### src/rtl/fetch_pkg.sv
// Shared types and constants for the fetch stage: FSM states, select encodings and widths.
package fetch_pkg;

    localparam int XLEN  = 32;
    localparam int CNT_W = 3;

    localparam logic [0:XLEN-1] DEFAULT_NOP = 32'h0000_0000;

    typedef enum logic {
        RUN     = 1'b0,
        BR_WAIT = 1'b1
    } state_e;

    typedef enum logic [1:0] {
        PC_HOLD     = 2'd0,
        PC_INC      = 2'd1,
        PC_REDIRECT = 2'd2
    } pc_sel_e;

    typedef enum logic [1:0] {
        IFID_HOLD  = 2'd0,
        IFID_FETCH = 2'd1,
        IFID_NOP   = 2'd2
    } ifid_sel_e;

endpackage

### src/rtl/fetch_ctrl.sv
// Fetch arbitration FSM: decides each cycle how the PC and the IF/ID register update.
module fetch_ctrl
    import fetch_pkg::*;
#(
    parameter int BRANCH_BUBBLES = 1
) (
    input  logic       clk,
    input  logic       rst_n,
    input  logic       load_bubble,
    input  logic       branch_bubble,
    input  logic       redirect_valid,
    output logic [1:0] pc_load_sel,
    output logic [1:0] ifid_sel
);

    localparam logic [CNT_W-1:0] BUBBLE_INIT = CNT_W'(BRANCH_BUBBLES);

    state_e            state_q, state_d;
    logic [CNT_W-1:0]  cnt_q, cnt_d;
    pc_sel_e           pc_sel;
    ifid_sel_e         ifid_sel_int;

    always_ff @(posedge clk or negedge rst_n) begin
        if (!rst_n) begin
            state_q <= RUN;
            cnt_q   <= '0;
        end else begin
            state_q <= state_d;
            cnt_q   <= cnt_d;
        end
    end

    always_comb begin
        state_d      = state_q;
        cnt_d        = cnt_q;
        pc_sel       = PC_HOLD;
        ifid_sel_int = IFID_HOLD;

        if (redirect_valid) begin
            pc_sel       = PC_REDIRECT;
            ifid_sel_int = IFID_NOP;
            state_d      = RUN;
            cnt_d        = '0;
        end else if (!load_bubble) begin
            case (state_q)
                RUN: begin
                    pc_sel       = PC_INC;
                    ifid_sel_int = IFID_FETCH;
                    if (branch_bubble) begin
                        cnt_d   = BUBBLE_INIT;
                        state_d = BR_WAIT;
                    end
                end
                BR_WAIT: begin
                    // branch_bubble is deliberately ignored while draining bubbles
                    ifid_sel_int = IFID_NOP;
                    cnt_d        = cnt_q - 1'b1;
                    if (cnt_q <= CNT_W'(1)) begin
                        state_d = RUN;
                    end
                end
                default: begin
                    state_d = RUN;
                    cnt_d   = '0;
                end
            endcase
        end
    end

    assign pc_load_sel = pc_sel;
    assign ifid_sel    = ifid_sel_int;

endmodule

### src/rtl/fetch_stage.sv
// PC register and IF/ID pipeline register; optional perf counters built when FETCH_PERF_EN is defined.
module fetch_stage
    import fetch_pkg::*;
#(
    parameter logic [0:XLEN-1] RESET_PC       = 32'h0000_0000,
    parameter logic [0:XLEN-1] NOP_WORD       = DEFAULT_NOP,
    parameter int              BRANCH_BUBBLES = 1
) (
    input  logic          clk,
    input  logic          rst_n,
    output logic [0:31]   imem_addr,
    input  logic [0:31]   imem_data,
    input  logic          load_bubble,
    input  logic          branch_bubble,
    input  logic          redirect_valid,
    input  logic [0:31]   redirect_target,
    output logic [0:31]   decode_inst,
    output logic [0:31]   decode_pc_plus_4,
    output logic          decode_valid
`ifdef FETCH_PERF_EN
    ,
    output logic [0:31]   perf_stall_cnt,
    output logic [0:31]   perf_bubble_cnt
`endif
);

    logic [1:0]       pc_load_sel;
    logic [1:0]       ifid_sel;
    logic [0:XLEN-1]  pc_q, pc_d, pc_plus_4;
    logic [0:XLEN-1]  inst_q, inst_d;
    logic [0:XLEN-1]  pc4_q, pc4_d;
    logic             valid_q, valid_d;

    fetch_ctrl #(
        .BRANCH_BUBBLES (BRANCH_BUBBLES)
    ) u_ctrl (
        .clk            (clk),
        .rst_n          (rst_n),
        .load_bubble    (load_bubble),
        .branch_bubble  (branch_bubble),
        .redirect_valid (redirect_valid),
        .pc_load_sel    (pc_load_sel),
        .ifid_sel       (ifid_sel)
    );

    assign pc_plus_4 = pc_q + XLEN'(4);

    always_comb begin
        pc_d = pc_q;
        case (pc_sel_e'(pc_load_sel))
            PC_INC:      pc_d = pc_plus_4;
            PC_REDIRECT: pc_d = redirect_target;
            default:     pc_d = pc_q;
        endcase
    end

    // A bubble carries the PC it stands in for: the redirect target on squash, the held PC in BR_WAIT.
    always_comb begin
        inst_d  = inst_q;
        pc4_d   = pc4_q;
        valid_d = valid_q;
        case (ifid_sel_e'(ifid_sel))
            IFID_FETCH: begin
                inst_d  = imem_data;
                pc4_d   = pc_plus_4;
                valid_d = 1'b1;
            end
            IFID_NOP: begin
                inst_d  = NOP_WORD;
                pc4_d   = pc_d;
                valid_d = 1'b0;
            end
            default: ;
        endcase
    end

    always_ff @(posedge clk or negedge rst_n) begin
        if (!rst_n) begin
            pc_q    <= RESET_PC;
            inst_q  <= NOP_WORD;
            pc4_q   <= RESET_PC;
            valid_q <= 1'b0;
        end else begin
            pc_q    <= pc_d;
            inst_q  <= inst_d;
            pc4_q   <= pc4_d;
            valid_q <= valid_d;
        end
    end

    assign imem_addr        = pc_q;
    assign decode_inst      = inst_q;
    assign decode_pc_plus_4 = pc4_q;
    assign decode_valid     = valid_q;

`ifdef FETCH_PERF_EN
    logic [0:31] stall_cnt_q, stall_cnt_d;
    logic [0:31] bubble_cnt_q, bubble_cnt_d;
    logic        stall_inc, bubble_inc;

    assign stall_inc  = load_bubble && !redirect_valid;
    assign bubble_inc = (ifid_sel == IFID_NOP);

    always_comb begin
        stall_cnt_d  = stall_cnt_q;
        bubble_cnt_d = bubble_cnt_q;
        if (stall_inc && (stall_cnt_q != '1)) begin
            stall_cnt_d = stall_cnt_q + 1'b1;
        end
        if (bubble_inc && (bubble_cnt_q != '1)) begin
            bubble_cnt_d = bubble_cnt_q + 1'b1;
        end
    end

    always_ff @(posedge clk or negedge rst_n) begin
        if (!rst_n) begin
            stall_cnt_q  <= '0;
            bubble_cnt_q <= '0;
        end else begin
            stall_cnt_q  <= stall_cnt_d;
            bubble_cnt_q <= bubble_cnt_d;
        end
    end

    assign perf_stall_cnt  = stall_cnt_q;
    assign perf_bubble_cnt = bubble_cnt_q;
`endif

endmodule

### config.mk
export PLATFORM = asap7
export DESIGN_NAME = fetch_stage
export DESIGN_NICKNAME = d
export VERILOG_FILES = /design/src/rtl/fetch_pkg.sv /design/src/rtl/fetch_ctrl.sv /design/src/rtl/fetch_stage.sv
export SDC_FILE = /design/constraint.sdc
export NUM_CORES = 1
export LEC_CHECK = 0
export BUFFER_PORTS_ARGS = -buffer_cell BUFx2_ASAP7_75t_R
export CAP_MARGIN = 5
export CELL_PAD_IN_SITES_DETAIL_PLACEMENT = 1
export CELL_PAD_IN_SITES_GLOBAL_PLACEMENT = 1
export CORE_AREA = 1 1 16.5 12.9
export CORNER = WC
export CTS_BUF_LIST = BUFx4_ASAP7_75t_R BUFx8_ASAP7_75t_R
export CTS_CLUSTER_DIAMETER = 5
export DETAILED_ROUTE_END_ITERATION = 16
export DIE_AREA = 0 0 17.5 13.9
export PLACE_DENSITY_LB_ADDON = 0.1
export SLEW_MARGIN = 25
export SYNTH_ARGS = -nofsm -noshare
export SYNTH_HDL_FRONTEND = slang
export SYNTH_SLANG_ARGS = --single-unit
### constraint.sdc
# times in ps, capacitances in fF
create_clock -name clk -period 600 [get_ports clk]
set_input_delay 60 -clock clk [delete_from_list [all_inputs] [get_ports clk]]
set_output_delay 60 -clock clk [all_outputs]
set_load 2 [all_outputs]
## Word level (Yosys, flattened, before mapping)

Index checks and enable logic that the tools add are counted.

- Bits in registers: 101
- Word-level logic and storage cells: 37
- Memories: 0
- ROM bits: 0
- Bits in latches: 0
- Bits in writable memories: 0

- $add $sub $neg: 2
- $mul: 0
- Divide/modulo/power cells: 0
- Muxes and demuxes: 19
- Shift operators: 0
- Order comparisons: 1
- Bitwise gates (word level): 1
- Eq/ne operators: 6
- Reductions and logical operators: 2

Operators by type and width:

| kind | count |
|---|---|
| case mux 32 bit (2 select lines) | 3 |
| adder 32 x 3 -> 32 bit (second input constant) | 1 |
| 2-to-1 mux 3 bit | 3 |
| 2-to-1 mux 2 bit | 4 |
| case mux 3 bit (2 select lines) | 1 |
| 2-to-1 mux 1 bit | 5 |
| equality test 2 x 1 -> 1 bit (second input constant) | 2 |
| equality test 2 bit (second input constant) | 2 |
| case mux 1 bit (2 select lines) | 2 |
| case mux 2 bit (2 select lines) | 1 |
| <= comparator 3 x 1 -> 1 bit (second input constant) | 1 |
| != test 3 bit (second input constant) | 1 |
| subtractor 3 x 1 -> 3 bit (second input constant) | 1 |
| != test 2 x 1 -> 1 bit (second input constant) | 1 |
| AND reduction 2 bit | 1 |
| nonzero test 2 bit | 1 |
| inverter 1 bit | 1 |

## Depth between registers and ports, before layout

Gate-level depths: netlist of run 1.

- Word-level depth: 6
- Depth in mapped cells: 8
- Depth with buffers taken out: 5

## Hierarchy

A second synthesis of run 1 with hierarchy kept.

- Cells, all modules: 642
- Area total of the unflattened synthesis: 88.457 sq um

Modules (own cells, without submodules):

| module | area each (sq um) | times used | cells an instance |
|---|---|---|---|
| fetch_stage | 84.622 | 1 | 609 |
| fetch_ctrl | 3.835 | 1 | 33 |

## Least setup slack after synthesis of run 1

Ideal clock, no wire load.

- Path type: flip-flop to flip-flop
- Start point: register pc_q, in the netlist imem_addr[28]
- End point: register pc4_q, in the netlist decode_pc_plus_4[3]
- Data required time: 564.2 ps
- Data arrival time: 448.8 ps
- Buffers on the path: 3
- Cell stages (with the launch flop): 9
- Setup time: 35.8 ps
- Setup slack: 115.5 ps
- Path through: DFFASRHQNx1 > OR5x1 > BUFx3 > OR4x1 > BUFx6f > BUFx3 > OAI21x1 > AND3x1 > AO221x1

- Longest elaborated chain between the ends: 3

Ends and longest elaborated chain:

| item | line | text |
|---|---|---|
| start, declared | fetch_stage.sv:29 | `logic [0:XLEN-1] pc_q, pc_d, pc_plus_4;` |
| start signal, assigned | fetch_stage.sv:84 | `pc_q <= pc_d;` |
| adder 32 x 3 -> 32 bit (*) | fetch_stage.sv:46 | `assign pc_plus_4 = pc_q + XLEN'(4);` |
| case mux 32 bit (2 select lines) | fetch_stage.sv:50 | `case (pc_sel_e'(pc_load_sel))` |
| case mux 32 bit (2 select lines) (*) | fetch_stage.sv:62 | `case (ifid_sel_e'(ifid_sel))` |
| end signal, assigned | fetch_stage.sv:86 | `pc4_q <= pc4_d;` |
| end, declared | fetch_stage.sv:31 | `logic [0:XLEN-1] pc4_q, pc4_d;` |

Mark *: on every way between the ends. The rest lies on a longest branch, timed or not.
A chain may end at the register's enable or synchronous reset.

## Final worst setup path of run 1

- Start point: register pc_q, in the netlist imem_addr[28]
- End point: register pc4_q, in the netlist decode_pc_plus_4[10]

The elaborated chain is that of the path after synthesis.

==> flow_summary.yaml, run 1 <==
status:
  outcome: "finished, final reports clean"
worst_setup_path:
  crit_type: "register to register"
  cp-endpoint: "decode_pc_plus_4[10]$_DFFE_PN0P_"
  crit_arrival_ps: 627
  path_max_fanout: 16
  timing.reg2reg.setup_slack_ps: 66
  worstPathRequired_ps: 692
  r2r_cells: 5
  slowest_delay_ps: 131
  r2r_start: "imem_addr[28]$_DFF_PN0_"
  cp_cell_sequence: "OR5x1 -> OR4x1 -> OR3x1 -> XNOR2x1 -> AO222x2"
  crit_slowest_cell: "OR4x1"
  cp-end-kind: "register"
  r2r-end: "decode_pc_plus_4[10]$_DFFE_PN0P_"
  start_kind: "register"
  cp-startpoint: "imem_addr[28]$_DFF_PN0_"
sta:
  rsz0062_at_grt: "false"
  hold_violations: 0
  fmax_mhz: 1870
  finalSetupViolCount: 0
  fin_skew_ps: 7.28
  worst_pin_slew_ps: 215
  slew_headroom_pct: 32.9
  fin_crit_ps: 534
  drv_slew: 0
  final.setup.worst_slack_ps: 65.5
  setup_tns_ps: 0
  post-route-period-util_pct: 89.1
  holdWs_ps: 7.46
power:
  switching_share_pct: 36.2
  internal_power_mw: 0.212
  cellPowerDensity_nw_per_um2: 3460
  p_total_mw: 0.334
  pwr-share-clk_pct: 25.2
  leakage_nw: 839
  pwr-share-comb_pct: 30.8
  switching_power_mw: 0.121
  power.share.sequential_pct: 44.0
  ir_drop_mv: 1.61
place:
  gp_congestion: 0.572
  dp_slack_ps: 74.5
  dp_hpwl_um: 1420
  port_buffers: 165
clock_network:
  cts_made_buffers: 9
  cts_buffer_depth: 2
  cts.clk_slew.worst_paths_ps: 47
  cts_setup_buffers: 0
  cts_tree: "built"
  insertion_delay_ps: 99
  cts_resized: 0
  numClockSinks: 101
  htreeDepth: 3
  hold_buffers: 38
  cts_root_buf: "BUFx4"
yosys:
  synth-seq-area-share_pct: 50.4
  synthTopCellsByCount: "INVx1 (102), DFFASRHQNx1 (101), BUFx2 (65), AO32x1 (37), AO21x1 (24)"
  yosysTopAreaCell: "DFFASRHQNx1"
  synth.most_common_cell: "INVx1"
  synth_area_sq_um: 76.0
  synthDistinctLibCells: 31
  yosys.area.top_type_share_pct: 50.4
  ys_ff_latch: 101
  syn_inst: 521
  ys_warn_count: 1
  syn_avg_cell_area_sq_um: 0.146
  synth_area_leaders: "DFFASRHQNx1 (50%), BUFx2 (6.2%), INVx1 (5.9%), AO32x1 (5.7%), AO221x1 (4.0%)"
  ys.flop_type: "DFFASRHQNx1"
  async_reset_ff_share_pct: 100
floorplanning:
  core_sq_um: 179
  die_w_um: 17.5
  fp.dieArea_sq_um: 243
  die_y_um: 13.9
  io_pins: 166
  rows: 43
  start_util_pct: 42.4
run:
  max_cap_violations: 0
drt:
  antenna_left: 0
  avgViaCountPerCell: 6.99
  wl_per_cell_um: 2.30
  drt_wl_total_um: 2010
  drt-initial-drc-count: 215
  vias: 6121
  firstDrtPassIters: 4
  drc: 0
cells_and_area:
  fillers: 1301
  regArea_sq_um: 38.3
  multi_input_area_sq_um: 28.1
  finalNetCount: 854
  syn2layout_area_growth_pct: 26.8
  diodes: 0
  drive_gt1_share_pct: 37.5
global_routing:
  grt_pass1_vias: 5912
  grt_use_total_pct: 10.0
  grt_max_degree: 62
  grt_pass1_wl_um: 3100
  gr-total-overflow: 0
min_path:
  holdCritPathClass: "input pin to asynchronous set/reset pin"
## sequential cells by signal, indices dropped and copies added, names as in the netlist
register and count:
u_ctrl.state_q 1, u_ctrl.cnt_q 3, decode_pc_plus_4 32, imem_addr 32
decode_valid 1, decode_inst 32
## worst min path at each step
stage / start / to / depth (start not counted)
floorplan: rst_n / decode_inst[0]$_DFFE_PN0P_ / 0
global route: imem_data[26] / decode_inst[26]$_DFFE_PN0P_ / 3
CTS: redirect_target[23] / imem_addr[23]$_DFF_PN0_ / 2
finish: rst_n / decode_inst[12]$_DFFE_PN0P_ / 3
detailed placement: u_ctrl.cnt_q[1]$_DFFE_PN0P_ / u_ctrl.cnt_q[1]$_DFFE_PN0P_ / 1
global placement: u_ctrl.cnt_q[1]$_DFFE_PN0P_ / u_ctrl.cnt_q[1]$_DFFE_PN0P_ / 1
## kinds of logic (layout without fill, tap and decap cells)
family                 after synthesis  after routing  share of synthesized area (%)
buffers and inverters              171            340                           12.6
flip-flops                         101            101                           50.4
XOR/XNOR                            16             16                           3.43
AO/OA/AOI/OAI                      139            139                           22.2
AND/OR/NAND/NOR                     93             93                           11.2
other                                1            101                         0.0576
## cells in the final DEF, fill, tap and decap left out, types with 2 or more instances in the layout
master / count
NOR2x1: 5
AO222x2: 6
AND3x1: 14
OA211x2: 2
NAND2x1: 13
OAI21x1: 13
AO21x1: 24
INVx2: 2
OR2x2: 21
AOI211x1: 2
AO22x1: 23
OA21x2: 6
OR4x1: 13
XNOR2x1: 3
AO221x1: 21
BUFx6f: 2
DFFASRHQNx1: 101
XNOR2x2: 12
AND2x2: 8
OR5x1: 4
TIEHIx1: 101
INVx4: 2
AOI21x1: 3
INVx1: 101
OR3x1: 13
BUFx2: 216
AO32x1: 37
BUFx4: 11
## power by group through the flow
| stage | registers [mW] | logic, mW | clock network [mW] |
|---|---|---|---|
| after detailed placement | 0.150 | 0.0984 | 0 |
| after floorplan | 0.149 | 0.0684 | 0 |
| after CTS | 0.147 | 0.102 | 0.0858 |
| after global placement | 0.150 | 0.0975 | 0 |
| after global routing | 0.148 | 0.109 | 0.0890 |
| final | 0.147 | 0.103 | 0.0841 |
## final cells by class
cell class	instances	area share [%]
sequential	101	39.7
multi-input combinational	248	29.1
timing repair buffer	222	17.5
inverter	102	4.64
tie	101	4.58
tap	86	2.60
clock buffer	10	1.06
clock inverter	6	0.802
## worst max-delay path, delay by kind of cell (launching register included)
| kind | cells | cell delay (ps) |
|---|---|---|
| XOR/XNOR | 1 | 39 |
| AND/OR/NAND/NOR | 3 | 295 |
| flip-flops | 1 | 123 |
| AO/OA/AOI/OAI | 1 | 66 |
## metal layers
metal / up-vias / track usage, % / wire, um / part of all wire (%)
M7: - / 0 / 0 / 0
M6: 0 / 0 / 0 / 0
M5: 0 / 3.14 / 93 / 4.6
M4: 105 / 4.54 / 243 / 12
M3: 438 / 19.2 / 927 / 46
M2: 3393 / 22.6 / 749 / 37
M1: 2185 / - / - / -
## stage by stage
stage	cells	util, %	instance area [sq um]
after floorplan	621	-	80.4
final	876	53.7	96.4
after global routing	876	53.7	96.4
after global placement	817	50.8	91.0
after detailed placement	817	50.8	91.0
after CTS	871	53.3	95.6
No activity file was read; power rests on OpenSTA's default activity.
==> run 2: changes to the inputs <==
--- a/config.mk
+++ b/config.mk
@@ -5,16 +5,17 @@
 export SDC_FILE = /design/constraint.sdc
 export NUM_CORES = 1
 export LEC_CHECK = 0
+export ABC_AREA = 1
 export BUFFER_PORTS_ARGS = -buffer_cell BUFx2_ASAP7_75t_R
 export CAP_MARGIN = 5
 export CELL_PAD_IN_SITES_DETAIL_PLACEMENT = 1
 export CELL_PAD_IN_SITES_GLOBAL_PLACEMENT = 1
-export CORE_AREA = 1 1 16.5 12.9
+export CORE_AREA = 1 1 17.2 13.4
 export CORNER = WC
 export CTS_BUF_LIST = BUFx4_ASAP7_75t_R BUFx8_ASAP7_75t_R
 export CTS_CLUSTER_DIAMETER = 5
 export DETAILED_ROUTE_END_ITERATION = 16
-export DIE_AREA = 0 0 17.5 13.9
+export DIE_AREA = 0 0 18.2 14.4
 export PLACE_DENSITY_LB_ADDON = 0.1
 export SLEW_MARGIN = 25
 export SYNTH_ARGS = -nofsm -noshare
==> run 2 against run 1 <==
Sequential power is 7% higher; critical endpoint is now decode_pc_plus_4[0]$_DFFE_PN0P_; via count rose by 11%; die area is 7.7% higher; area after synthesis increased by 12%; synthesized cell count is 23% higher; final cell count increased by 16%.
==> flow_summary.yaml, run 2 <==
floorplanning:
  start_util_pct: 43.5
  core_sq_um: 196
  die_y_um: 14.4
  die_w_um: 18.2
  rows: 45
  io_pins: 166
  fp.dieArea_sq_um: 262
power:
  cellPowerDensity_nw_per_um2: 3440
  switching_share_pct: 39.7
  leakage_nw: 947
  pwr-share-comb_pct: 34.9
  ir_drop_mv: 1.35
  switching_power_mw: 0.145
  internal_power_mw: 0.220
  power.share.sequential_pct: 43.3
  pwr-share-clk_pct: 21.8
global_routing:
  grt_pass1_wl_um: 3410
  grt_max_degree: 54
  grt_use_total_pct: 10.2
  grt_pass1_vias: 6563
  gr-total-overflow: 0
yosys:
  syn_avg_cell_area_sq_um: 0.133
  syn_inst: 640
  ys_ff_latch: 101
  ys_warn_count: 1
  synthTopCellsByCount: "INVx1 (140), DFFASRHQNx1 (101), NOR2x1 (76), BUFx2 (48), AOI21x1 (43)"
  synth_area_sq_um: 85.4
  synth.most_common_cell: "INVx1"
  synth-seq-area-share_pct: 44.8
  async_reset_ff_share_pct: 100
  synth_area_leaders: "DFFASRHQNx1 (45%), NOR2x1 (7.8%), INVx1 (7.2%), AOI21x1 (5.9%), AO32x1 (4.4%)"
  synthDistinctLibCells: 30
  yosysTopAreaCell: "DFFASRHQNx1"
  yosys.area.top_type_share_pct: 44.8
  ys.flop_type: "DFFASRHQNx1"
clock_network:
  cts_made_buffers: 9
  cts_tree: "built"
  htreeDepth: 3
  insertion_delay_ps: 100
  cts_setup_buffers: 0
  cts_buffer_depth: 2
  numClockSinks: 101
  cts.clk_slew.worst_paths_ps: 46
  cts_root_buf: "BUFx4"
sta:
  fmax_mhz: 2100
  setup_tns_ps: 0
  worst_pin_slew_ps: 227
  drv_slew: 0
  fin_crit_ps: 476
  slew_headroom_pct: 29.1
  post-route-period-util_pct: 79.4
  fin_skew_ps: 8.01
  hold_violations: 0
  rsz0062_at_grt: "false"
  finalSetupViolCount: 0
  holdWs_ps: 6.95
drt:
  avgViaCountPerCell: 6.67
  drt_wl_total_um: 2220
  drc: 0
  antenna_left: 0
  drt-initial-drc-count: 101
  firstDrtPassIters: 4
  wl_per_cell_um: 2.18
  vias: 6805
worst_setup_path:
  slowest_delay_ps: 116
  cp_cell_sequence: "INVx1 -> AO21x1 -> INVx2 -> BUFx2 -> OAI21x1"
  timing.reg2reg.setup_slack_ps: 124
  crit_slowest_cell: "DFFASRHQNx1"
  crit_type: "register to register"
  cp-end-kind: "register"
  path_max_fanout: 15
  worstPathRequired_ps: 666
  start_kind: "register"
  crit_arrival_ps: 542
place:
  port_buffers: 165
  dp_hpwl_um: 1650
  gp_congestion: 0.565
cells_and_area:
  final_cell_mix: "BUFx2 (227), INVx1 (140), DFFASRHQNx1 (101), TIEHIx1 (101), NOR2x1 (76)"
  diodes: 0
  finalNetCount: 995
  layout_commonest_cell: "BUFx2"
  drive_gt1_share_pct: 32.3
  syn2layout_area_growth_pct: 24.6
run:
  max_cap_violations: 0
status:
  outcome: "finished, final reports clean"
min_path:
  holdCritPathClass: "input pin to register"
==> run 2: through the flow <==
stage / setup slack (ps) / utilization [%] / instance area (sq um) / std cells / power, mW
after global placement: 85.3 / 51.3 / 101 / 948 / 0.283
after global routing: 95.2 / 54.2 / 106 / 1020 / 0.381
after CTS: 122 / 53.5 / 105 / 1001 / 0.366
after floorplan: 206 / - / 89.8 / 740 / 0.247
after detailed placement: 69.9 / 51.3 / 101 / 948 / 0.285
final: 124 / 54.2 / 106 / 1020 / 0.366
==> run 2: layout make-up <==
| class | count | area, sq um |
|---|---|---|
| Tap cell | 90 | 2.62 |
| Fill cell | 1487 | 89.8 |
| Multi-Input combinational cell | 335 | 36.0 |
| Clock buffer | 9 | 0.919 |
| Tie cell | 101 | 4.42 |
| Clock inverter | 6 | 0.481 |
| Inverter | 145 | 6.42 |
| Sequential cell | 101 | 38.3 |
| Timing Repair Buffer | 233 | 17.3 |
==> run 2: repair_timing <==
action	in CTS	in global routing
hold buffers	38	17
setup endpoints to repair	0	0
gates resized for setup	0	0
endpoints found under the hold margin	59	17
==> run 2: worst paths after layout <==
check / from / to / depth (start not counted)
worst max-delay path: u_ctrl.state_q$_DFFE_PN0P_ / decode_pc_plus_4[0]$_DFFE_PN0P_ / 5
worst min-delay path: redirect_target[14] / imem_addr[14]$_DFF_PN0_ / 4
worst max register to register: u_ctrl.state_q$_DFFE_PN0P_ / decode_pc_plus_4[0]$_DFFE_PN0P_ / 5
worst min register to register: u_ctrl.cnt_q[2]$_DFFE_PN0P_ / u_ctrl.cnt_q[2]$_DFFE_PN0P_ / 1
max in group asynchronous: rst_n / decode_pc_plus_4[17]$_DFFE_PN0P_ / 3
min in group asynchronous: rst_n / decode_pc_plus_4[10]$_DFFE_PN0P_ / 2
==> run 2: power groups by stage <==
| stage | registers [mW] | clock network [mW] | logic [mW] |
|---|---|---|---|
| 5_1_grt | 0.160 | 0.0859 | 0.136 |
| 3_5_place_dp | 0.162 | 0 | 0.123 |
| 4_1_cts | 0.159 | 0.0809 | 0.127 |
| 2_1_floorplan | 0.159 | 0 | 0.0880 |
| 6_report | 0.158 | 0.0798 | 0.128 |
| 3_3_place_gp | 0.162 | 0 | 0.121 |
==> run 2: worst max-delay path: cells and delay by family, from the launching register on <==
kind / cells / cell delay (ps)
flops: 1 / 116
buf+inv: 3 / 214
compound gates: 2 / 107
==> run 2: layer usage <==
metal	vias up	wire [um]	GRT usage (%)
M7	-	0	0
M6	0	0	0
M5	0	102	3.29
M4	103	206	3.20
M3	424	1030	19.3
M2	3799	887	24.5
M1	2479	-	-
==> run 2: cells by family after synthesis <==
family | count (synthesis) | synth area share [%]
buffers and inverters | 203 | 12.9
AOI/OAI and AO/OA | 170 | 23.4
and+or+nand+nor | 157 | 17.3
DFF | 101 | 44.8
xor gates and xnor gates | 8 | 1.50
other | 1 | 0.0512
